Note: the PDK is modified. The flow below ran on ASAP7 with modified .lib files, in which the cells' delays, pin capacitances and power were randomly rescaled. The results are therefore not those of the original ASAP7. The other PDK files (.lef, .gds, wire RC) are unchanged.

[src/rtl/medidor_periodo.sv]
// Period meter for a slow asynchronous input: counts clk cycles between rising edges of clk_in.
// Optional edge timeout is built when MEDIDOR_TIMEOUT_EN is defined.
module medidor_periodo #(
  parameter int WIDTH       = 16,
  parameter int SYNC_STAGES = 2
`ifdef MEDIDOR_TIMEOUT_EN
  , parameter int TIMEOUT   = 65535
`endif
) (
  input  logic             clk,
  input  logic             rst_n,
  input  logic             clk_in,
  input  logic             start,
  input  logic             continuo,
  input  logic             ack,
  output logic [WIDTH-1:0] periodo,
  output logic             valid,
  output logic             saturado,
  output logic             perdido,
  output logic             ocupado,
  output logic             sem_sinal
);

  typedef enum logic [1:0] {IDLE, ARM, MEDE, PRONTO} state_t;

  localparam logic [WIDTH-1:0] CNT_MAX = '1;

  state_t                 state, state_next;
  logic [SYNC_STAGES-1:0] sync_q;
  logic                   s_d;
  logic                   edge_det;
  logic [WIDTH-1:0]       cnt;
  logic                   sat;
  logic                   capture;
  logic                   cnt_load;
  logic                   cnt_en;
  logic                   timeout_hit;

  // NOTE: the reset here is synchronous, so rst_n lives inside the clocked branch, not in the sensitivity list.
  always_ff @(posedge clk) begin
    if (!rst_n) begin
      sync_q <= '0;
      s_d    <= 1'b0;
    end else begin
      // NOTE: non-blocking assignments keep every flop sampling the pre-edge value of its neighbour.
      sync_q <= {sync_q[SYNC_STAGES-2:0], clk_in};
      s_d    <= sync_q[SYNC_STAGES-1];
    end
  end

  assign edge_det = sync_q[SYNC_STAGES-1] & ~s_d;

  always_ff @(posedge clk) begin
    if (!rst_n) state <= IDLE;
    else        state <= state_next;
  end

  always_comb begin
    // NOTE: default assignment first so no path through the case leaves state_next unassigned (no latch).
    state_next = state;
    unique case (state)
      IDLE:   if (start)                 state_next = ARM;
      ARM:    if (edge_det)              state_next = MEDE;
      MEDE:   if (edge_det && !continuo) state_next = PRONTO;
      PRONTO: if (ack)                   state_next = IDLE;
      default:                           state_next = IDLE;
    endcase
    if (timeout_hit) state_next = IDLE;
  end

  always_comb begin
    capture  = (state == MEDE) && edge_det;
    cnt_load = ((state == ARM) && edge_det) || (capture && continuo);
    cnt_en   = (state == MEDE) && !edge_det;
    ocupado  = (state != IDLE);
  end

  // Period counter: starts at 1 on the opening edge so the closing edge reads exactly P.
  always_ff @(posedge clk) begin
    if (!rst_n) begin
      cnt <= '0;
      sat <= 1'b0;
    end else if (cnt_load) begin
      cnt <= {{(WIDTH-1){1'b0}}, 1'b1};
      sat <= 1'b0;
    end else if (cnt_en) begin
      if (cnt == CNT_MAX) sat <= 1'b1;
      else                cnt <= cnt + 1'b1;
    end
  end

  // A capture coinciding with ack keeps the fresh result valid and counts nothing as lost.
  always_ff @(posedge clk) begin
    if (!rst_n) begin
      periodo  <= '0;
      saturado <= 1'b0;
      valid    <= 1'b0;
      perdido  <= 1'b0;
    end else if (capture) begin
      periodo  <= cnt;
      saturado <= sat;
      valid    <= 1'b1;
      perdido  <= ack ? 1'b0 : (perdido | valid);
    end else if (ack && valid) begin
      valid    <= 1'b0;
      perdido  <= 1'b0;
    end
  end

`ifdef MEDIDOR_TIMEOUT_EN
  localparam int TW = $clog2(TIMEOUT + 1);

  logic [TW-1:0] tmo_cnt;
  logic          waiting;

  assign waiting     = (state == ARM) || (state == MEDE);
  assign timeout_hit = waiting && !edge_det && (tmo_cnt == TW'(TIMEOUT));

  always_ff @(posedge clk) begin
    if (!rst_n) begin
      tmo_cnt   <= '0;
      sem_sinal <= 1'b0;
    end else begin
      if (edge_det || ((state == IDLE) && start)) tmo_cnt <= '0;
      else if (waiting && !timeout_hit)           tmo_cnt <= tmo_cnt + 1'b1;

      if (timeout_hit)                     sem_sinal <= 1'b1;
      else if ((state == IDLE) && start)   sem_sinal <= 1'b0;
    end
  end
`else
  assign timeout_hit = 1'b0;
  assign sem_sinal   = 1'b0;
`endif

endmodule
[config.mk]
export PLATFORM = asap7
export DESIGN_NAME = medidor_periodo
export DESIGN_NICKNAME = d
export VERILOG_FILES = /design/src/rtl/medidor_periodo.sv
export SDC_FILE = /design/constraint.sdc
export NUM_CORES = 1
export LEC_CHECK = 0
export BC_NLDM_LIB_FILES = /design/modified/asap7sc7p5t_AO_RVT_FF_nldm_211120.lib /design/modified/asap7sc7p5t_INVBUF_RVT_FF_nldm_220122.lib /design/modified/asap7sc7p5t_OA_RVT_FF_nldm_211120.lib /design/modified/asap7sc7p5t_SIMPLE_RVT_FF_nldm_211120.lib /design/modified/asap7sc7p5t_SEQ_RVT_FF_nldm_220123.lib
export BUFFER_PORTS_ARGS = -buffer_cell BUFx2_ASAP7_75t_R
export CORE_AREA = 1 1 9 9.2
export CORNER = BC
export DETAILED_ROUTE_END_ITERATION = 12
export DIE_AREA = 0 0 10 10.2
export PLACE_DENSITY_LB_ADDON = 0.1
export SLEW_MARGIN = 25
export SYNTH_ARGS = -nofsm -noshare
export SYNTH_HDL_FRONTEND = slang
export SYNTH_SLANG_ARGS = --single-unit
export TNS_END_PERCENT = 20
[constraint.sdc]
# times in ps, capacitances in fF
create_clock -name clk -period 170 [get_ports clk]
set_input_delay 17 -clock clk [delete_from_list [all_inputs] [get_ports clk]]
set_output_delay 17 -clock clk [all_outputs]
set_load 1 [all_outputs]
[asap7_excerpts/config.mk]
# Some lines of asap7/config.mk
# The design's config.mk overrides what is set with ?=.
export DONT_USE_CELLS          = *x1p*_ASAP7* *xp*_ASAP7*
export DONT_USE_CELLS          += SDF* ICG*
export MIN_ROUTING_LAYER       ?= M2
export MIN_CLK_ROUTING_LAYER   ?= M4
export MAX_ROUTING_LAYER       ?= M7
[asap7_excerpts/tech.lef]
# Some lines of asap7/lef/asap7_tech_1x_201209.lef
LAYER M1
  TYPE ROUTING ;
  DIRECTION VERTICAL ;
  PITCH 0.036 ;
  WIDTH 0.018 ;
END M1
LAYER M2
  TYPE ROUTING ;
  DIRECTION HORIZONTAL ;
  WIDTH 0.018 ;
  PITCH 0.045 0.036 ;
END M2
LAYER M3
  TYPE ROUTING ;
  DIRECTION VERTICAL ;
  PITCH 0.036 ;
  WIDTH 0.018 ;
END M3
LAYER M4
  TYPE ROUTING ;
  DIRECTION HORIZONTAL ;
  PITCH 0.048 ;
  WIDTH 0.024 ;
END M4
LAYER M5
  TYPE ROUTING ;
  DIRECTION VERTICAL ;
  PITCH 0.048 ;
  WIDTH 0.024 ;
END M5
LAYER M6
  TYPE ROUTING ;
  DIRECTION HORIZONTAL ;
  PITCH 0.064 ;
  WIDTH 0.032 ;
END M6
LAYER M7
  TYPE ROUTING ;
  DIRECTION VERTICAL ;
  PITCH 0.064 ;
  WIDTH 0.032 ;
  TYPE ROUTING ;
  DIRECTION VERTICAL ;
END M7
# Some lines of asap7/lef/asap7sc7p5t_28_R_1x_220121a.lef
SITE asap7sc7p5t
  CLASS CORE ;
  SIZE 0.054 BY 0.270 ;
END asap7sc7p5t
[asap7_excerpts/setRC.tcl]
# Some lines of asap7/setRC.tcl
# kohm/um and fF/um, for estimates until the routed wires are extracted.
set_layer_rc -layer M2 -resistance 4.62311E-02 -capacitance 1.84542E-01
set_layer_rc -layer M3 -resistance 3.63251E-02 -capacitance 1.53955E-01
set_layer_rc -layer M4 -resistance 2.03083E-02 -capacitance 1.89434E-01
set_layer_rc -layer M5 -resistance 1.93005E-02 -capacitance 1.71593E-01
set_layer_rc -layer M6 -resistance 1.18619E-02 -capacitance 1.76146E-01
set_layer_rc -layer M7 -resistance 1.25311E-02 -capacitance 1.47030E-01
set_wire_rc -signal -resistance 3.23151E-02 -capacitance 1.73323E-01
set_wire_rc -clock -resistance 5.13971E-02 -capacitance 1.44549E-01
[asap7_excerpts/modified/cells.lib]
/* modified .lib: these are not the original PDK's values */
/* Excerpt of the modified library that the flow read. It holds, for a selection of cell families,
   the type with the most total area after synthesis of the first run. Some cells of the worst setup
   path after synthesis of the first run are included. Delay tables are given for some arcs of that
   path, cut to the rows and columns near its slews and loads. The other tables are samples, cut to
   their first index points. All files have the units and conditions of the first. Other cells,
   attributes and tables are omitted. */
/* /design/modified/asap7sc7p5t_AO_RVT_FF_nldm_211120.lib (modified) */
library (asap7sc7p5t_AO_RVT_FF_nldm_211120) {
  delay_model : table_lookup;
  capacitive_load_unit (1,ff);
  leakage_power_unit : "1pW";
  time_unit : "1ps";
  voltage_unit : "1V";
  input_threshold_pct_fall : 50;
  input_threshold_pct_rise : 50;
  nom_voltage : 0.77;
  output_threshold_pct_fall : 50;
  output_threshold_pct_rise : 50;
  slew_lower_threshold_pct_fall : 10;
  slew_lower_threshold_pct_rise : 10;
  slew_upper_threshold_pct_fall : 90;
  slew_upper_threshold_pct_rise : 90;
  lu_table_template (delay_template_7x7_x1) {
    variable_1 : input_net_transition;
    variable_2 : total_output_net_capacitance;
  }
  cell (AOI21x1_ASAP7_75t_R) {
    area : 0.11664;
    leakage_power () {
      value : 73.5213;
    }
    pin (Y) {
      direction : output;
      function : "(!A1 * !B) + (!A2 * !B)";
      timing () {
        related_pin : "A1";
        timing_sense : negative_unate;
        timing_type : combinational;
        cell_rise (delay_template_7x7_x1) {
          index_1 ("5, 10, 20");
          index_2 ("0.36, 0.72");
          values ( \
            "3.64057, 4.27267", \
            "4.21409, 4.9168", \
            "4.99877, 5.8079" \
          );
        }
      }
    }
    pin (A1) {
      direction : input;
      capacitance : 1.05382;
      rise_capacitance : 1.03979;
      fall_capacitance : 1.05382;
    }
    pin (A2) {
      direction : input;
      capacitance : 0.926304;
      rise_capacitance : 0.925514;
      fall_capacitance : 0.926304;
    }
    pin (B) {
      direction : input;
      capacitance : 1.05538;
      rise_capacitance : 1.05538;
      fall_capacitance : 1.05326;
    }
  }
}
/* /design/modified/asap7sc7p5t_INVBUF_RVT_FF_nldm_220122.lib (modified) */
library (asap7sc7p5t_INVBUF_RVT_FF_nldm_211120) {
  lu_table_template (delay_template_7x7_x1) {
    variable_1 : input_net_transition;
    variable_2 : total_output_net_capacitance;
  }
  power_lut_template (power_template_7x7_x1) {
    variable_1 : input_transition_time;
    variable_2 : total_output_net_capacitance;
  }
  cell (BUFx2_ASAP7_75t_R) {
    area : 0.0729;
    leakage_power () {
      value : 79.1505;
    }
    pin (Y) {
      direction : output;
      function : "A";
    }
    pin (A) {
      direction : input;
      capacitance : 0.536649;
      rise_capacitance : 0.536649;
      fall_capacitance : 0.536337;
    }
  }
  cell (BUFx6f_ASAP7_75t_R) {
    area : 0.1458;
    pin (Y) {
      direction : output;
      function : "A";
      timing () {
        related_pin : "A";
        timing_sense : positive_unate;
        timing_type : combinational;
        cell_fall (delay_template_7x7_x1) {
          index_1 ("5, 10, 20");
          index_2 ("2.88, 5.76, 11.52");
          values ( \
            "7.11388, 8.10873, 9.78056", \
            "8.15271, 9.1403, 10.8245", \
            "10.0288, 11.0317, 12.685" \
          );
        }
      }
    }
    pin (A) {
      direction : input;
      capacitance : 1.23984;
      rise_capacitance : 1.23984;
      fall_capacitance : 1.23655;
    }
  }
  cell (INVx1_ASAP7_75t_R) {
    area : 0.04374;
    leakage_power () {
      value : 15.3296;
    }
    pin (Y) {
      direction : output;
      function : "!A";
      timing () {
        related_pin : "A";
        timing_sense : negative_unate;
        timing_type : combinational;
        cell_rise (delay_template_7x7_x1) {
          index_1 ("5, 10");
          index_2 ("0.72, 1.44, 2.88");
          values ( \
            "4.11845, 5.68443, 8.75088", \
            "5.29046, 7.01793, 10.0706" \
          );
        }
      }
      internal_power () {
        related_pin : "A";
        rise_power (power_template_7x7_x1) {
          index_1 ("5, 10");
          index_2 ("0.72, 1.44, 2.88");
          values ( \
            "0.159236, 0.163999, 0.167906", \
            "0.153317, 0.156183, 0.159084" \
          );
        }
      }
    }
    pin (A) {
      direction : input;
      capacitance : 0.642693;
      rise_capacitance : 0.642657;
      fall_capacitance : 0.642693;
    }
  }
}
/* /design/modified/asap7sc7p5t_OA_RVT_FF_nldm_211120.lib (modified) */
library (asap7sc7p5t_OA_RVT_FF_nldm_211120) {
  lu_table_template (delay_template_7x7_x1) {
    variable_1 : input_net_transition;
    variable_2 : total_output_net_capacitance;
  }
  power_lut_template (power_template_7x7_x1) {
    variable_1 : input_transition_time;
    variable_2 : total_output_net_capacitance;
  }
  cell (OA211x2_ASAP7_75t_R) {
    area : 0.11664;
    leakage_power () {
      value : 69.2181;
    }
    pin (Y) {
      direction : output;
      function : "(A1 * B * C) + (A2 * B * C)";
      timing () {
        related_pin : "A1";
        timing_sense : positive_unate;
        timing_type : combinational;
        cell_rise (delay_template_7x7_x1) {
          index_1 ("5, 10, 20");
          index_2 ("1.44, 2.88, 5.76");
          values ( \
            "13.1641, 15.1256, 18.3652", \
            "14.1295, 16.0259, 19.2811", \
            "15.9882, 17.9306, 21.1736" \
          );
        }
      }
      internal_power () {
        related_pin : "C";
        when : "(!A1 * A2 * B)";
        rise_power (power_template_7x7_x1) {
          index_1 ("5, 10");
          index_2 ("1.44, 2.88, 5.76");
          values ( \
            "0.256383, 0.263086, 0.273402", \
            "0.254006, 0.260481, 0.270886" \
          );
        }
      }
    }
    pin (A1) {
      direction : input;
      capacitance : 0.514108;
      rise_capacitance : 0.509807;
      fall_capacitance : 0.514108;
    }
    pin (A2) {
      direction : input;
      capacitance : 0.541898;
      rise_capacitance : 0.541564;
      fall_capacitance : 0.541898;
    }
    pin (B) {
      direction : input;
      capacitance : 0.415166;
      rise_capacitance : 0.415166;
      fall_capacitance : 0.408776;
    }
    pin (C) {
      direction : input;
      capacitance : 0.424898;
      rise_capacitance : 0.424898;
      fall_capacitance : 0.417185;
    }
  }
}
/* /design/modified/asap7sc7p5t_SIMPLE_RVT_FF_nldm_211120.lib (modified) */
library (asap7sc7p5t_SIMPLE_RVT_FF_nldm_250407) {
  lu_table_template (delay_template_7x7) {
    variable_1 : input_net_transition;
    variable_2 : total_output_net_capacitance;
  }
  cell (AND2x2_ASAP7_75t_R) {
    area : 0.08748;
    cell_leakage_power : 70.3699;
    leakage_power () {
      value : 70.3699;
    }
    pin (Y) {
      direction : output;
      function : "(A * B)";
    }
    pin (A) {
      direction : input;
      capacitance : 0.435456;
      rise_capacitance : 0.435456;
      fall_capacitance : 0.426762;
    }
    pin (B) {
      direction : input;
      capacitance : 0.444298;
      rise_capacitance : 0.443627;
      fall_capacitance : 0.444298;
    }
  }
  cell (AND3x2_ASAP7_75t_R) {
    area : 0.10206;
    pin (Y) {
      direction : output;
      function : "(A * B * C)";
      timing () {
        related_pin : "B";
        timing_sense : positive_unate;
        timing_type : combinational;
        cell_rise (delay_template_7x7) {
          index_1 ("5, 10, 20");
          index_2 ("1.44, 2.88");
          values ( \
            "21.1053, 24.1224", \
            "22.1049, 25.1223", \
            "24.1661, 27.1828" \
          );
        }
      }
    }
    pin (A) {
      direction : input;
      capacitance : 0.503677;
      rise_capacitance : 0.503014;
      fall_capacitance : 0.503677;
    }
    pin (B) {
      direction : input;
      capacitance : 0.471498;
      rise_capacitance : 0.471498;
      fall_capacitance : 0.46304;
    }
    pin (C) {
      direction : input;
      capacitance : 0.497049;
      rise_capacitance : 0.497049;
      fall_capacitance : 0.487931;
    }
  }
  cell (NAND2x1_ASAP7_75t_R) {
    area : 0.08748;
    cell_leakage_power : 64.9903;
    leakage_power () {
      value : 64.9903;
    }
    pin (Y) {
      direction : output;
      function : "(!A) + (!B)";
      timing () {
        related_pin : "B";
        timing_sense : negative_unate;
        timing_type : combinational;
        cell_rise (delay_template_7x7) {
          index_1 ("5, 10, 20, 40");
          index_2 ("0.72, 1.44");
          values ( \
            "3.48858, 4.65477", \
            "4.37017, 5.55318", \
            "5.62587, 7.1904", \
            "7.46463, 9.5144" \
          );
        }
      }
    }
    pin (A) {
      direction : input;
      capacitance : 0.992662;
      rise_capacitance : 0.992662;
      fall_capacitance : 0.961685;
    }
    pin (B) {
      direction : input;
      capacitance : 0.994106;
      rise_capacitance : 0.992625;
      fall_capacitance : 0.994106;
    }
  }
  cell (NOR2x1_ASAP7_75t_R) {
    area : 0.08748;
    cell_leakage_power : 27.5237;
    leakage_power () {
      value : 27.5237;
    }
    pin (Y) {
      direction : output;
      function : "(!A * !B)";
      timing () {
        related_pin : "A";
        timing_sense : negative_unate;
        timing_type : combinational;
        cell_rise (delay_template_7x7) {
          index_1 ("5, 10");
          index_2 ("0.72, 1.44");
          values ( \
            "5.35426, 6.84497", \
            "6.316, 7.85429" \
          );
        }
      }
    }
    pin (A) {
      direction : input;
      capacitance : 1.14391;
      rise_capacitance : 1.10539;
      fall_capacitance : 1.14391;
    }
    pin (B) {
      direction : input;
      capacitance : 1.1594;
      rise_capacitance : 1.1594;
      fall_capacitance : 1.15734;
    }
  }
  cell (OR3x1_ASAP7_75t_R) {
    area : 0.08748;
    cell_leakage_power : 64.0699;
    leakage_power () {
      value : 64.0699;
    }
    pin (Y) {
      direction : output;
      function : "(A) + (B) + (C)";
    }
    pin (A) {
      direction : input;
      capacitance : 0.607936;
      rise_capacitance : 0.607936;
      fall_capacitance : 0.606794;
    }
    pin (B) {
      direction : input;
      capacitance : 0.570264;
      rise_capacitance : 0.559358;
      fall_capacitance : 0.570264;
    }
    pin (C) {
      direction : input;
      capacitance : 0.601029;
      rise_capacitance : 0.588842;
      fall_capacitance : 0.601029;
    }
  }
  cell (OR4x2_ASAP7_75t_R) {
    area : 0.11664;
    pin (Y) {
      direction : output;
      function : "(A) + (B) + (C) + (D)";
      timing () {
        related_pin : "C";
        timing_sense : positive_unate;
        timing_type : combinational;
        cell_fall (delay_template_7x7) {
          index_1 ("20, 40, 80");
          index_2 ("1.44, 2.88, 5.76, 11.52");
          values ( \
            "23.3027, 25.5622, 29.1813, 35.1104", \
            "25.6329, 27.8969, 31.5218, 37.4487", \
            "29.3185, 31.6648, 35.4155, 41.4705" \
          );
        }
      }
    }
    pin (A) {
      direction : input;
      capacitance : 0.610966;
      rise_capacitance : 0.610966;
      fall_capacitance : 0.609899;
    }
    pin (B) {
      direction : input;
      capacitance : 0.570992;
      rise_capacitance : 0.560114;
      fall_capacitance : 0.570992;
    }
    pin (C) {
      direction : input;
      capacitance : 0.568865;
      rise_capacitance : 0.557523;
      fall_capacitance : 0.568865;
    }
    pin (D) {
      direction : input;
      capacitance : 0.585635;
      rise_capacitance : 0.572892;
      fall_capacitance : 0.585635;
    }
  }
  cell (OR5x1_ASAP7_75t_R) {
    area : 0.11664;
    pin (Y) {
      direction : output;
      function : "(A) + (B) + (C) + (D) + (E)";
      timing () {
        related_pin : "C";
        timing_sense : positive_unate;
        timing_type : combinational;
        cell_fall (delay_template_7x7) {
          index_1 ("5, 10, 20");
          index_2 ("0.72, 1.44, 2.88");
          values ( \
            "20.5166, 22.7109, 26.2678", \
            "21.1689, 23.3618, 26.9165", \
            "22.4071, 24.5982, 28.1512" \
          );
        }
      }
    }
    pin (A) {
      direction : input;
      capacitance : 0.527626;
      rise_capacitance : 0.527626;
      fall_capacitance : 0.525855;
    }
    pin (B) {
      direction : input;
      capacitance : 0.485905;
      rise_capacitance : 0.475308;
      fall_capacitance : 0.485905;
    }
    pin (C) {
      direction : input;
      capacitance : 0.484041;
      rise_capacitance : 0.47293;
      fall_capacitance : 0.484041;
    }
    pin (D) {
      direction : input;
      capacitance : 0.484418;
      rise_capacitance : 0.472445;
      fall_capacitance : 0.484418;
    }
    pin (E) {
      direction : input;
      capacitance : 0.522334;
      rise_capacitance : 0.509597;
      fall_capacitance : 0.522334;
    }
  }
  cell (TIELOx1_ASAP7_75t_R) {
    area : 0.04374;
    cell_leakage_power : 1.17726;
    leakage_power () {
      value : 1.17726;
    }
    pin (L) {
      direction : output;
      function : "0";
    }
  }
  cell (XNOR2x2_ASAP7_75t_R) {
    area : 0.16038;
    cell_leakage_power : 100.337;
    leakage_power () {
      value : 100.337;
    }
    pin (Y) {
      direction : output;
      function : "(A * B) + (!A * !B)";
      timing () {
        related_pin : "A";
        timing_sense : non_unate;
        timing_type : combinational;
        cell_rise (delay_template_7x7) {
          index_1 ("5, 10, 20");
          index_2 ("1.44, 2.88");
          values ( \
            "12.6485, 14.0316", \
            "13.3533, 14.7397", \
            "14.5869, 15.9715" \
          );
        }
      }
    }
    pin (A) {
      direction : input;
      capacitance : 0.909082;
      rise_capacitance : 0.903697;
      fall_capacitance : 0.909082;
    }
    pin (B) {
      direction : input;
      capacitance : 0.852046;
      rise_capacitance : 0.852046;
      fall_capacitance : 0.771302;
    }
  }
}
/* /design/modified/asap7sc7p5t_SEQ_RVT_FF_nldm_220123.lib (modified) */
library (asap7sc7p5t_SEQ_RVT_FF_nldm_220123) {
  lu_table_template (delay_template_7x7) {
    variable_1 : input_net_transition;
    variable_2 : total_output_net_capacitance;
  }
  power_lut_template (passive_power_template_7x1) {
    variable_1 : input_transition_time;
  }
  cell (DFFHQNx1_ASAP7_75t_R) {
    area : 0.2916;
    leakage_power () {
      value : 102.475;
    }
    pin (QN) {
      direction : output;
      function : "IQN";
      timing () {
        related_pin : "CLK";
        timing_sense : non_unate;
        timing_type : rising_edge;
        cell_fall (delay_template_7x7) {
          index_1 ("5, 10");
          index_2 ("1.44, 2.88, 5.76");
          values ( \
            "30.0628, 34.915, 42.3574", \
            "31.3464, 36.1998, 43.6414" \
          );
        }
      }
    }
    pin (CLK) {
      direction : input;
      capacitance : 0.354967;
      rise_capacitance : 0.351865;
      fall_capacitance : 0.354967;
      internal_power () {
        when : "(!D * !QN)";
        fall_power (passive_power_template_7x1) {
          index_1 ("5, 10");
          values ( \
            "0.489058, 0.485111" \
          );
        }
      }
    }
    pin (D) {
      direction : input;
      capacitance : 0.422518;
      rise_capacitance : 0.422518;
      fall_capacitance : 0.421094;
    }
    ff (IQN,IQNN) {
      clocked_on : "CLK";
      next_state : "!D";
    }
  }
}
The following results are with the modified .lib, not the original.
-- Word-level counts from Yosys, hierarchy flattened
Index checks and enable logic that the tools add are counted.
- eq/ne operators: 9
- add/sub/neg operators: 1
- reduce and logical (&&, ||, !) cells: 18
- muxes and demuxes: 12
- bitwise gates (word level): 5
- operators with widths (cell ; number):
    16-bit by 1-bit adder with 16-bit output (second input constant) ; 1
    16-bit equality test (second input constant) ; 1
    2-bit inequality test (second input constant) ; 5
    2-bit 2-to-1 mux ; 4
    2-bit case mux with 4 select lines ; 1
    1-bit 2-to-1 mux ; 7
    1-bit logical AND ; 6
    2-bit AND reduction ; 3
    2-bit nonzero test ; 3
    2-bit equality test (second input constant) ; 2
    4-bit AND reduction ; 1
    1-bit NOT ; 3
    2-bit by 1-bit equality test with 1-bit output (second input constant) ; 1
    1-bit zero test ; 2
    2-bit zero test ; 1
    2-bit OR reduction ; 1
    1-bit AND ; 1
    1-bit logical OR ; 1
    1-bit bitwise OR ; 1
- register bits after elaboration: 41
- input bits: 6
- logic and storage cells: 55
- output and inout bits: 21

-- Longest topological paths before layout
Gate-level depths: netlist of the first run.
- word-level depth: 7
- mapped depth: 7
- depth with buffers taken out: 5

-- Least setup slack after synthesis of the first run
OpenSTA, ideal clock, no wires.
- kind: flip-flop to flip-flop
- from: register cnt[1]
- to: register cnt[14]
- arrival: 144.1 ps
- path buffers: 1
- clock period less this slack: 156.8 ps
- setup time: 12.7 ps
- data required time: 157.3 ps
- cell stages (with the launch flop): 7
- setup slack: 13.2 ps
- cell sequence: DFFHQNx1 -> OR4x2 -> OR5x1 -> BUFx6f -> OR5x1 -> NAND2x1 -> AND3x2
- longest elaborated chain between the ends: 3
- elaborated cells on any way between the ends: 4
- those cells by class: 1 x add/sub; 1 x eq/ne; 1 x bitwise; 1 x reduce/logical
- ends and longest elaborated chain (item ; RTL line ; RTL):
    start: declaration ; 32 ; logic [WIDTH-1:0] cnt;
    start signal: assignment ; 84 ; cnt <= {{(WIDTH-1){1'b0}}, 1'b1};
    start signal: assignment ; 88 ; else cnt <= cnt + 1'b1;
    branches (longest 3 deep; another with 16-bit by 1-bit adder with 16-bit output) ; -- ;
Several ways; the timed one is not identified.
A chain may end at the register's enable or synchronous reset.

-- Worst setup path in the final report of the first run
- from: register cnt[2]
- to: register cnt[6]
Same word-level chain as after synthesis.

-- The excerpt's cells in the synthesized netlist of the first run
- cells by type (library cell ; number ; area of all instances (um^2)):
    DFFHQNx1 ; 41 ; 11.956
    OA211x2 ; 26 ; 3.033
    INVx1 ; 42 ; 1.837
    NAND2x1 ; 21 ; 1.837
    BUFx2 ; 11 ; 0.802
    XNOR2x2 ; 5 ; 0.802
    AND2x2 ; 8 ; 0.700
    OR3x1 ; 7 ; 0.612
    AOI21x1 ; 4 ; 0.467
    NOR2x1 ; 5 ; 0.437
    OR5x1 ; 2 ; 0.233
    BUFx6f ; 1 ; 0.146
    OR4x2 ; 1 ; 0.117
    AND3x2 ; 1 ; 0.102
    TIELOx1 ; 1 ; 0.044
    other types (10) ; 40 ; 4.257
    all cells ; 216 ; 27.381

-- Slew, load and delay along the worst setup path after synthesis of the first run
OpenSTA, ideal clock, no wires.
- kind: flip-flop to flip-flop
- clock arrival at the launching flip-flop: 0.0 ps
- arc by arc (library cell ; timing arc ; edges ; input slew (ps) ; fanout ; load (fF) ; arc delay (ps) ; arrival at the output (ps)):
    DFFHQNx1 ; CLK->QN ; rise->fall ; 0.0 ; 5 ; 4.25 ; 37.2 ; 37.2
    OR4x2 ; C->Y ; fall->fall ; 26.2 ; 5 ; 3.33 ; 26.8 ; 64.0
    OR5x1 ; E->Y ; fall->fall ; 11.9 ; 1 ; 1.24 ; 24.1 ; 88.1
    BUFx6f ; A->Y ; fall->fall ; 9.8 ; 9 ; 6.53 ; 9.3 ; 97.4
    OR5x1 ; C->Y ; fall->fall ; 5.5 ; 2 ; 1.60 ; 23.2 ; 120.6
    NAND2x1 ; B->Y ; fall->rise ; 11.1 ; 1 ; 0.47 ; 4.1 ; 124.7
    AND3x2 ; B->Y ; rise->rise ; 7.4 ; 1 ; 0.42 ; 19.4 ; 144.1
- arrival: 144.1 ps
- data required time: 157.3 ps
- setup slack: 13.2 ps

The following results are with the modified .lib, not the original.
==> load_flow_metrics.sql, run 1 <==
INSERT INTO impl_metrics (metric_group, metric, value, unit) VALUES
('status', 'status', 'complete, no violations', ''),
('worst_setup_path', 'worstRegToRegCells', '6', ''),
('cts', 'post-cts-setup-buffer-count', '0', ''),
('cells_and_area', 'layout-area-overhead-vs-synth', '15.6', '%'),
('cells_and_area', 'layout_common_cells', '42 x INVx1_ASAP7_75t_R, 41 x DFFHQNx1_ASAP7_75t_R, 30 x BUFx2_ASAP7_75t_R', ''),
('cts', 'clkSinkCount', '41', ''),
('floorplanning', 'dieArea', '102', 'um2'),
('detailed_routing', 'drt-wirelength-per-cell', '1.31', 'um'),
('worst_setup_path', 'crit_path_end', 'cnt[6]', ''),
('placed_design', 'placed_area', '30.7', 'um2'),
('floorplanning', 'floorplan.initialDensity', '0.426', ''),
('floorplanning', 'chipWidth', '10', 'um'),
('grt', 'grt_usage', '0.0526', ''),
('synthesis', 'yosys_warnings', '1', ''),
('pwr', 'highest_ir_drop_seen_on_vdd', '5.56', 'mV'),
('sta', 'skew', '2.00', 'ps'),
('cells_and_area', 'fraction_of_final_layout_cells_with_drive_strength_greater_than_1', '0.392', ''),
('worst_setup_path', 'worstReg2RegStart', 'cnt[2]', ''),
('floorplanning', 'rows', '30', ''),
('placed_design', 'dpl.cell_count', '297', ''),
('synthesis', 'syn-num-nets', '222', ''),
('pwr', 'total_leakage_power', '15.1', 'nW'),
('sta', 'worst_pin_slew', '42.6', 'ps'),
('synthesis', 'synth-seq-cells', '41', ''),
('worst_setup_path', 'startpoint', 'cnt[2]', ''),
('worst_setup_path', 'critical_path_arrival', '175', 'ps'),
('worst_setup_path', 'timing.critical_path.from_type', 'register', ''),
('synthesis', 'synth_largest_area_cell', 'DFFHQNx1_ASAP7_75t_R', ''),
('detailed_routing', 'detailroute.via_count', '1750', ''),
('placed_design', 'io_buffers', '25', ''),
('detailed_routing', 'first_drt_iteration_drcs', '27', ''),
('detailed_routing', 'dr.pass1.iters', '4', ''),
('worst_setup_path', 'critPathCaptureType', 'register', ''),
('synthesis', 'most_used_flip_flop_cell_after_synthesis', 'DFFHQNx1_ASAP7_75t_R', ''),
('sta', 'max_clock_freq', '6410', 'MHz'),
('cells_and_area', 'layout.nets', '250', ''),
('floorplanning', 'core_area', '64.3', 'um2'),
('synthesis', 'synth-seq-area-share', '0.437', ''),
('cts', 'cts_hold_buf', '0', ''),
('synthesis', 'netlist_top_cells_area', 'DFFHQNx1_ASAP7_75t_R 44%, OA211x2_ASAP7_75t_R 11%, INVx1_ASAP7_75t_R 6.7%, NAND2x1_ASAP7_75t_R 6.7%, OAI21x1_ASAP7_75t_R 3.8%', ''),
('cts', 'clock_tree.htree_level_count', '2', ''),
('synthesis', 'ys_async_rst_share', '0', ''),
('cts', 'cts_buf_count', '5', ''),
('min_path', 'worst_hold_path_type', 'primary input to register', ''),
('cells_and_area', 'antenna_cells', '0', ''),
('cts', 'cts_tree', 'built', ''),
('placed_design', 'detailedPlacementHpwl', '293', 'um'),
('detailed_routing', 'drt-vias-per-instance', '5.74', ''),
('detailed_routing', 'routed.top_layer', 'M5', ''),
('detailed_routing', 'final_antenna_net_count', '0', ''),
('cts', 'worstSkewPairLatency', '22', 'ps'),
('cts', 'clock_tree_root_driver_cell', 'BUFx2_ASAP7_75t_R', ''),
('sta', 'finalSetupViolCount', '0', ''),
('detailed_routing', 'dr_wl_m3', '175', 'um'),
('cts', 'clockBufferDepth', '2', ''),
('synthesis', 'synthCells', '216', ''),
('cts', 'post_cts_resized', '0', ''),
('worst_setup_path', 'r2r_end', 'cnt[6]', ''),
('cells_and_area', 'non_filler_instances', '305', ''),
('sta', 'tcrit_tclk_final', '0.918', ''),
('worst_setup_path', 'worst-endpoint-required', '189', 'ps'),
('floorplanning', 'fp.dieH', '10.2', 'um'),
('grt', 'grt_first_pass_wirelength', '694', 'um'),
('sta', 'count_of_final_hold_check_violations', '0', ''),
('synthesis', 'post_synth.cell_area_avg', '0.127', 'um2'),
('pwr', 'powerDensity', '16700', 'nW/um2'),
('detailed_routing', 'drcViolationCount', '0', ''),
('sta', 'final_setup_tns', '0', 'ps'),
('pwr', 'total_power', '0.529', 'mW'),
('cells_and_area', 'mostFrequentLayoutCell', 'INVx1_ASAP7_75t_R', ''),
('sta', 'rsz0062_at_grt', 'no', '');
==> synthesized netlist by cell type (2+ instances only) <==
master	number
NOR2x1_ASAP7_75t_R	5
OR5x1_ASAP7_75t_R	2
OAI21x1_ASAP7_75t_R	9
INVx1_ASAP7_75t_R	42
XNOR2x2_ASAP7_75t_R	5
DFFHQNx1_ASAP7_75t_R	41
OR3x1_ASAP7_75t_R	7
OA21x2_ASAP7_75t_R	5
AO21x1_ASAP7_75t_R	5
OR2x2_ASAP7_75t_R	6
NOR3x1_ASAP7_75t_R	2
OA211x2_ASAP7_75t_R	26
AND2x2_ASAP7_75t_R	8
NAND2x1_ASAP7_75t_R	21
AOI21x1_ASAP7_75t_R	4
BUFx2_ASAP7_75t_R	11
AND3x1_ASAP7_75t_R	4
OR4x1_ASAP7_75t_R	6
==> kinds of logic after synthesis <==
kind of cell | after synthesis | synth area share
AOI/OAI and AO/OA | 50 | 0.209
xor gates and xnor gates | 5 | 0.0293
buffers and inverters | 55 | 0.105
DFF | 41 | 0.437
other | 1 | 0.00160
and+or+nand+nor | 64 | 0.218
==> worst min-delay path by stage <==
stage          startpoint   endpoint  slack, ps  cells after the start
6_report           clk_in  sync_q[0]          3                      2
5_1_grt            clk_in  sync_q[0]          2                      2
4_1_cts            clk_in  sync_q[0]          3                      2
3_5_place_dp    sync_q[0]  sync_q[1]         27                      1
3_3_place_gp    sync_q[0]  sync_q[1]         27                      1
2_1_floorplan       rst_n        s_d         21                      1
==> sequential cells by signal (all words and copies together) (netlist names) <==
| register | cells |
|---|---|
| state | 2 |
| periodo | 16 |
| s_d | 1 |
| saturado | 1 |
| sync_q | 2 |
| valid | 1 |
| perdido | 1 |
| sat | 1 |
| cnt | 16 |
==> worst max-delay path, stage by stage (launching register included) <==
cell                  delay, ps
DFFHQNx1_ASAP7_75t_R         35
OR4x2_ASAP7_75t_R            27
OR5x1_ASAP7_75t_R            36
OAI21x1_ASAP7_75t_R          16
BUFx3_ASAP7_75t_R            14
OAI21x1_ASAP7_75t_R           5
OA211x2_ASAP7_75t_R          17
==> per-layer routing <==
layer  global-route usage  vias up
M7                      0        -
M6                      0        0
M5                 0.0210        0
M4                 0.0220       19
M3                 0.0993       71
M2                  0.115      902
M1                      -      758
==> power by group <==
| group | switching [mW] | internal, mW |
|---|---|---|
| clock network | 0.0935 | 0.157 |
| logic | 0.0158 | 0.0135 |
| registers | 0.00272 | 0.246 |
==> area by class of cell <==
type,instances,area (um2)
multi-input cells,119,12.5
fillers,352,32.6
well taps,60,1.75
clock buffers,8,0.948
tie cells,1,0.0437
flip-flops and latches,41,12.0
inverters,42,1.84
repair buffers,34,2.61
==> metrics by stage <==
stage / util / hold WS [ps] / setup WS [ps]
final: 0.492 / 3.46 / 13.9
after global routing: 0.492 / 2.11 / 9.43
after CTS: 0.492 / 3.17 / 14.3
after detailed placement: 0.478 / 27.0 / 10.9
after global placement: 0.478 / 26.7 / 12.0
after floorplan: - / 20.6 / 13.2
No activity file was read; power rests on OpenSTA's default activity.
==> run 2, diff against run 1 <==
--- a/config.mk
+++ b/config.mk
@@ -7,10 +7,10 @@
 export LEC_CHECK = 0
 export BC_NLDM_LIB_FILES = /design/modified/asap7sc7p5t_AO_RVT_FF_nldm_211120.lib /design/modified/asap7sc7p5t_INVBUF_RVT_FF_nldm_220122.lib /design/modified/asap7sc7p5t_OA_RVT_FF_nldm_211120.lib /design/modified/asap7sc7p5t_SIMPLE_RVT_FF_nldm_211120.lib /design/modified/asap7sc7p5t_SEQ_RVT_FF_nldm_220123.lib
 export BUFFER_PORTS_ARGS = -buffer_cell BUFx2_ASAP7_75t_R
-export CORE_AREA = 1 1 9 9.2
+export CORE_AREA = 1 1 8.1 8.3
 export CORNER = BC
 export DETAILED_ROUTE_END_ITERATION = 12
-export DIE_AREA = 0 0 10 10.2
+export DIE_AREA = 0 0 9.1 9.3
 export PLACE_DENSITY_LB_ADDON = 0.1
 export SLEW_MARGIN = 25
 export SYNTH_ARGS = -nofsm -noshare
The following results are with the modified .lib, not the original.
==> load_flow_metrics.sql, run 2 (same netlist as run 1, synthesis figures left out) <==
INSERT INTO impl_metrics (metric_group, metric, value, unit) VALUES
('cts', 'cts_hold_buf', '0', ''),
('cts', 'post-cts-setup-buffer-count', '0', ''),
('worst_setup_path', 'critical_path_arrival', '176', 'ps'),
('cells_and_area', 'registers_with_the_most_flip_flops', 'cnt (16), periodo (16)', ''),
('floorplanning', 'rows', '26', ''),
('cells_and_area', 'layout.core_utilization', '0.625', ''),
('cells_and_area', 'layout-area-overhead-vs-synth', '13.4', '%'),
('worst_setup_path', 'timing.setup.critical_path_class', 'register to register', ''),
('floorplanning', 'ios', '27', ''),
('cells_and_area', 'filler_cell_count', '259', ''),
('cells_and_area', 'antenna_cells', '0', ''),
('worst_setup_path', 'timing.critical_path.from_type', 'register', ''),
('grt', 'grt_use_m4', '0.0317', ''),
('grt', 'use_m3', '0.125', ''),
('detailed_routing', 'post_detailed_routing_wire_length', '403', 'um'),
('sta', 'skew', '2.16', 'ps'),
('sta', 'worst_pin_slew', '42.4', 'ps'),
('placed_design', 'final_replace_weighted_congestion', '0.523', ''),
('detailed_routing', 'first_drt_iteration_drcs', '34', ''),
('cells_and_area', 'finish.instance_area', '31.1', 'um2'),
('cts', 'clkSinkCount', '41', ''),
('detailed_routing', 'final_antenna_net_count', '0', ''),
('floorplanning', 'floorplan.initialDensity', '0.551', ''),
('sta', 'tcrit_tclk_final', '0.925', ''),
('grt', 'grt_start_max_net_pins', '23', ''),
('worst_setup_path', 'worstRegToRegCells', '6', ''),
('flow_run', 'timing.max_cap.violations', '0', ''),
('detailed_routing', 'drt-wirelength-per-cell', '1.36', 'um'),
('sta', 'layout_min_cycle_time', '157', 'ps'),
('detailed_routing', 'drcViolationCount', '0', ''),
('sta', 'final_setup_tns', '0', 'ps'),
('grt', 'grt_pass1_vias', '1686', ''),
('min_path', 'hold-path-cell-count', '2', ''),
('floorplanning', 'core_area', '49.7', 'um2'),
('sta', 'timing.hold.ws', '3.55', 'ps'),
('worst_setup_path', 'worst-path-max-fanout', '10', ''),
('placed_design', 'io_buffers', '25', ''),
('sta', 'finalSetupViolCount', '0', ''),
('placed_design', 'detailedPlacementHpwl', '308', 'um'),
('grt', 'grt-ovfl-total', '0', ''),
('status', 'status', 'complete, no violations', ''),
('detailed_routing', 'm2_length', '159', 'um'),
('cts', 'worst_setup_hold_path_clk_slew', '13', 'ps'),
('worst_setup_path', 'worst-endpoint-required', '189', 'ps'),
('pwr', 'highest_ir_drop_seen_on_vdd', '3.13', 'mV'),
('grt', 'grtUsagem2', '0.131', ''),
('sta', 'rsz0062_at_grt', 'no', ''),
('sta', 'count_of_final_hold_check_violations', '0', ''),
('detailed_routing', 'dr_wl_m3', '199', 'um'),
('cts', 'clock_tree.htree_level_count', '2', ''),
('detailed_routing', 'detailroute.wirelength.m4', '31', 'um'),
('min_path', 'worst_hold_path_type', 'primary input to register', ''),
('detailed_routing', 'detailroute.via_count', '1787', ''),
('cts', 'clockBufferDepth', '2', ''),
('cts', 'post_cts_resized', '0', ''),
('cells_and_area', 'layout_common_cells', '42 x INVx1_ASAP7_75t_R, 41 x DFFHQNx1_ASAP7_75t_R, 31 x BUFx2_ASAP7_75t_R', ''),
('floorplanning', 'chipWidth', '9.10', 'um'),
('detailed_routing', 'dr.pass1.iters', '4', ''),
('placed_design', 'placed_area', '30.4', 'um2'),
('cells_and_area', 'fraction_of_final_layout_cells_with_drive_strength_greater_than_1', '0.389', ''),
('grt', 'grt_usage', '0.0632', ''),
('pwr', 'powerDensity', '14800', 'nW/um2'),
('detailed_routing', 'drt-vias-per-instance', '6.04', ''),
('worst_setup_path', 'critPathCaptureType', 'register', ''),
('floorplanning', 'fp.dieH', '9.30', 'um'),
('grt', 'globalRoute.busiestLayer', 'M2', ''),
('cts', 'cts_tree', 'built', ''),
('sta', 'finalWorstSetupSlack', '12.8', 'ps'),
('cts', 'worstSkewPairLatency', '22', 'ps'),
('cts', 'cts_buf_count', '5', ''),
('sta', 'tightest_slew_margin_relative_to_the_limit', '0.868', ''),
('pwr', 'total_leakage_power', '14.7', 'nW'),
('placed_design', 'preCtsSetupSlack', '8.98', 'ps'),
('cells_and_area', 'mostFrequentLayoutCell', 'INVx1_ASAP7_75t_R', ''),
('cts', 'clock_tree_root_driver_cell', 'BUFx2_ASAP7_75t_R', ''),
('grt', 'grt_first_pass_wirelength', '686', 'um'),
('cells_and_area', 'layout.nets', '249', ''),
('sta', 'drv_slew', '0', ''),
('sta', 'max_clock_freq', '6360', 'MHz'),
('floorplanning', 'dieArea', '84.6', 'um2');
## run 2: path summary, 6_finish.rpt
kind,to,from,slack (ps)
setup / recovery,cnt[6],cnt[2],13
hold / removal,sync_q[0],clk_in,4
setup reg to reg,cnt[6],cnt[2],13
hold reg to reg,sync_q[1],sync_q[0],27
## run 2: power breakdown
group	internal (mW)	switching (mW)	total (mW)
Sequential	0.247	0.00272	0.249
Combinational	0.0136	0.0159	0.0295
Clock	0.0895	0.0912	0.181
## run 2: critical path: stages, from the launching register on
cell and delay, ps:
DFFHQNx1_ASAP7_75t_R 35, OR4x2_ASAP7_75t_R 27, OR5x1_ASAP7_75t_R 37, OAI21x1_ASAP7_75t_R 17, BUFx3_ASAP7_75t_R 14, OAI21x1_ASAP7_75t_R 5
OA211x2_ASAP7_75t_R 17
## run 2: metal layers
metal | up-vias | share of wire
M1 | 756 | -
M2 | 943 | 0.39
M3 | 68 | 0.49
M4 | 20 | 0.077
M5 | 0 | 0.030
M6 | 0 | 0
M7 | - | 0
## run 2: through the flow
step / cells / total power, mW
final: 296 / 0.459
after CTS: 296 / 0.462
after floorplan: 216 / 0.280
after global routing: 296 / 0.472
after detailed placement: 288 / 0.287
after global placement: 288 / 0.286
## run 2: layout make-up
type | instances | area (um2) | area share
tap | 52 | 1.52 | 0.0488
tie | 1 | 0.0437 | 0.00141
clock buffer | 8 | 0.671 | 0.0216
inverter | 42 | 1.84 | 0.0592
timing repair buffer | 33 | 2.52 | 0.0812
multi-input combinational | 119 | 12.5 | 0.403
sequential | 41 | 12.0 | 0.385
==> run 3, diff against run 2 <==
--- a/config.mk
+++ b/config.mk
@@ -7,10 +7,10 @@
 export LEC_CHECK = 0
 export BC_NLDM_LIB_FILES = /design/modified/asap7sc7p5t_AO_RVT_FF_nldm_211120.lib /design/modified/asap7sc7p5t_INVBUF_RVT_FF_nldm_220122.lib /design/modified/asap7sc7p5t_OA_RVT_FF_nldm_211120.lib /design/modified/asap7sc7p5t_SIMPLE_RVT_FF_nldm_211120.lib /design/modified/asap7sc7p5t_SEQ_RVT_FF_nldm_220123.lib
 export BUFFER_PORTS_ARGS = -buffer_cell BUFx2_ASAP7_75t_R
-export CORE_AREA = 1 1 8.1 8.3
+export CORE_AREA = 1 1 8.6 8.8
 export CORNER = BC
 export DETAILED_ROUTE_END_ITERATION = 12
-export DIE_AREA = 0 0 9.1 9.3
+export DIE_AREA = 0 0 9.6 9.8
 export PLACE_DENSITY_LB_ADDON = 0.1
 export SLEW_MARGIN = 25
 export SYNTH_ARGS = -nofsm -noshare
The following results are with the modified .lib, not the original.
==> load_flow_metrics.sql, run 3 (same netlist as run 1, synthesis figures left out) <==
INSERT INTO impl_metrics (metric_group, metric, value, unit) VALUES
('grt', 'grt_start_max_net_pins', '23', ''),
('cts', 'cts_hold_buf', '0', ''),
('cells_and_area', 'registers_with_the_most_flip_flops', 'cnt (16), periodo (16)', ''),
('grt', 'globalRoute.busiestLayer', 'M2', ''),
('sta', 'tcrit_tclk_final', '0.924', ''),
('cells_and_area', 'layout.nets', '250', ''),
('cells_and_area', 'filler_cell_count', '349', ''),
('worst_setup_path', 'r2r_setup_slack', '13', 'ps'),
('min_path', 'worst_hold_path_type', 'primary input to register', ''),
('grt', 'use_m3', '0.0963', ''),
('flow_run', 'timing.max_cap.violations', '0', ''),
('detailed_routing', 'final_antenna_net_count', '0', ''),
('grt', 'grt-ovfl-total', '0', ''),
('cells_and_area', 'layout.core_utilization', '0.548', ''),
('worst_setup_path', 'critPathCaptureType', 'register', ''),
('detailed_routing', 'dr.pass1.iters', '3', ''),
('grt', 'grt_first_pass_wirelength', '678', 'um'),
('sta', 'finalSetupViolCount', '0', ''),
('cells_and_area', 'fraction_of_final_layout_cells_with_drive_strength_greater_than_1', '0.392', ''),
('cts', 'cts_buf_count', '5', ''),
('cells_and_area', 'mostFrequentLayoutCell', 'INVx1_ASAP7_75t_R', ''),
('placed_design', 'io_buffers', '25', ''),
('sta', 'drv_slew', '0', ''),
('sta', 'count_of_final_hold_check_violations', '0', ''),
('detailed_routing', 'post_detailed_routing_wire_length', '400', 'um'),
('cts', 'cts_tree', 'built', ''),
('worst_setup_path', 'worstReg2RegStart', 'cnt[2]', ''),
('min_path', 'worst_hold_path.endpoint', 'sync_q[0]', ''),
('worst_setup_path', 'worst-endpoint-required', '188', 'ps'),
('sta', 'max_clock_freq', '6370', 'MHz'),
('detailed_routing', 'drt-wirelength-per-cell', '1.33', 'um'),
('worst_setup_path', 'worstRegToRegCells', '5', ''),
('cts', 'clock_tree_root_driver_cell', 'BUFx2_ASAP7_75t_R', ''),
('sta', 'final_setup_tns', '0', 'ps'),
('detailed_routing', 'first_drt_iteration_drcs', '15', ''),
('min_path', 'hold-path-cell-count', '2', ''),
('worst_setup_path', 'r2r_end', 'cnt[14]', ''),
('cells_and_area', 'layout_common_cells', '42 x INVx1_ASAP7_75t_R, 41 x DFFHQNx1_ASAP7_75t_R, 30 x BUFx2_ASAP7_75t_R', ''),
('floorplanning', 'floorplan.initialDensity', '0.479', ''),
('worst_setup_path', 'startpoint', 'cnt[2]', ''),
('grt', 'grtUsagem2', '0.133', ''),
('floorplanning', 'chipWidth', '9.60', 'um'),
('grt', 'grt_pass1_vias', '1598', ''),
('cts', 'post-cts-setup-buffer-count', '0', ''),
('pwr', 'powerDensity', '15100', 'nW/um2'),
('cts', 'post_cts_resized', '0', ''),
('worst_setup_path', 'worst-path-max-fanout', '9', ''),
('floorplanning', 'core_area', '57.2', 'um2'),
('floorplanning', 'rows', '28', ''),
('cts', 'clockBufferDepth', '2', ''),
('detailed_routing', 'drt-vias-per-instance', '5.81', ''),
('cts', 'clock_tree.htree_level_count', '2', ''),
('floorplanning', 'ios', '27', ''),
('grt', 'grt_use_m4', '0.0277', ''),
('pwr', 'total_leakage_power', '14.9', 'nW'),
('status', 'status', 'complete, no violations', ''),
('floorplanning', 'fp.dieH', '9.80', 'um'),
('cells_and_area', 'antenna_cells', '0', ''),
('grt', 'grt_usage', '0.0554', ''),
('placed_design', 'final_replace_weighted_congestion', '0.505', ''),
('sta', 'worst_pin_slew', '40.9', 'ps'),
('min_path', 'min_from', 'clk_in', ''),
('cts', 'clkSinkCount', '41', ''),
('sta', 'layout_min_cycle_time', '157', 'ps'),
('pwr', 'highest_ir_drop_seen_on_vdd', '3.55', 'mV'),
('sta', 'rsz0062_at_grt', 'no', ''),
('sta', 'skew', '1.64', 'ps'),
('worst_setup_path', 'timing.setup.critical_path_class', 'register to register', ''),
('cts', 'worstSkewPairLatency', '21', 'ps'),
('worst_setup_path', 'timing.critical_path.from_type', 'register', ''),
('sta', 'tightest_slew_margin_relative_to_the_limit', '0.872', ''),
('cts', 'worst_setup_hold_path_clk_slew', '13', 'ps'),
('placed_design', 'detailedPlacementHpwl', '285', 'um'),
('floorplanning', 'dieArea', '94.1', 'um2'),
('worst_setup_path', 'critical_path_arrival', '175', 'ps'),
('detailed_routing', 'detailroute.via_count', '1749', ''),
('cells_and_area', 'layout-area-overhead-vs-synth', '14.3', '%'),
('detailed_routing', 'drcViolationCount', '0', '');
run 3: power breakdown:
| part | internal, mW | leakage, nW | switching [mW] |
|---|---|---|---|
| sequential | 0.247 | 4.59 | 0.00267 |
| clock | 0.105 | 0.455 | 0.0901 |
| combinational | 0.0136 | 9.86 | 0.0158 |
| total | 0.365 | 14.9 | 0.109 |
run 3: worst max-delay path, stage by stage (launching register included):
cell	delay [ps]
DFFHQNx1_ASAP7_75t_R	36
OR4x2_ASAP7_75t_R	27
OR5x1_ASAP7_75t_R	37
OR5x1_ASAP7_75t_R	27
OR3x1_ASAP7_75t_R	14
AND3x2_ASAP7_75t_R	12
run 3: cell type report:
| type | count | area [um2] | area share |
|---|---|---|---|
| Clock buffer | 8 | 0.714 | 0.0228 |
| Tap cell | 56 | 1.63 | 0.0522 |
| Tie cell | 1 | 0.0437 | 0.00140 |
| Inverter | 42 | 1.84 | 0.0587 |
| Timing Repair Buffer | 34 | 2.61 | 0.0834 |
| Sequential cell | 41 | 12.0 | 0.382 |
| Multi-Input combinational cell | 119 | 12.5 | 0.400 |
run 3: worst max-delay path by stage:
stage / endpoint / slack [ps] / cells after the start
global route: cnt[14] / 10 / 5
detailed placement: cnt[14] / 10 / 5
CTS: cnt[14] / 14 / 5
global placement: cnt[14] / 12 / 5
floorplan: cnt[14] / 13 / 6
finish: cnt[14] / 13 / 5
run 3: metrics by stage:
step / setup WS, ps / hold slack, ps / instance area (um2) / cells / total power [mW]
after floorplan: 13.2 / 20.6 / 27.4 / 216 / 0.280
after global routing: 9.56 / 2.94 / 31.3 / 301 / 0.488
after global placement: 11.6 / 26.4 / 30.6 / 293 / 0.287
final: 13.0 / 4.13 / 31.3 / 301 / 0.473
after detailed placement: 10.5 / 27.4 / 30.6 / 293 / 0.287
after CTS: 13.8 / 3.47 / 31.3 / 301 / 0.478
run 3: layer usage:
layer | wire [um] | up-vias | part of all wire
M5 | 8 | 0 | 0.020
M7 | 0 | - | 0
M3 | 175 | 64 | 0.44
M6 | 0 | 0 | 0
M4 | 35 | 19 | 0.088
M1 | - | 758 | -
M2 | 180 | 908 | 0.45
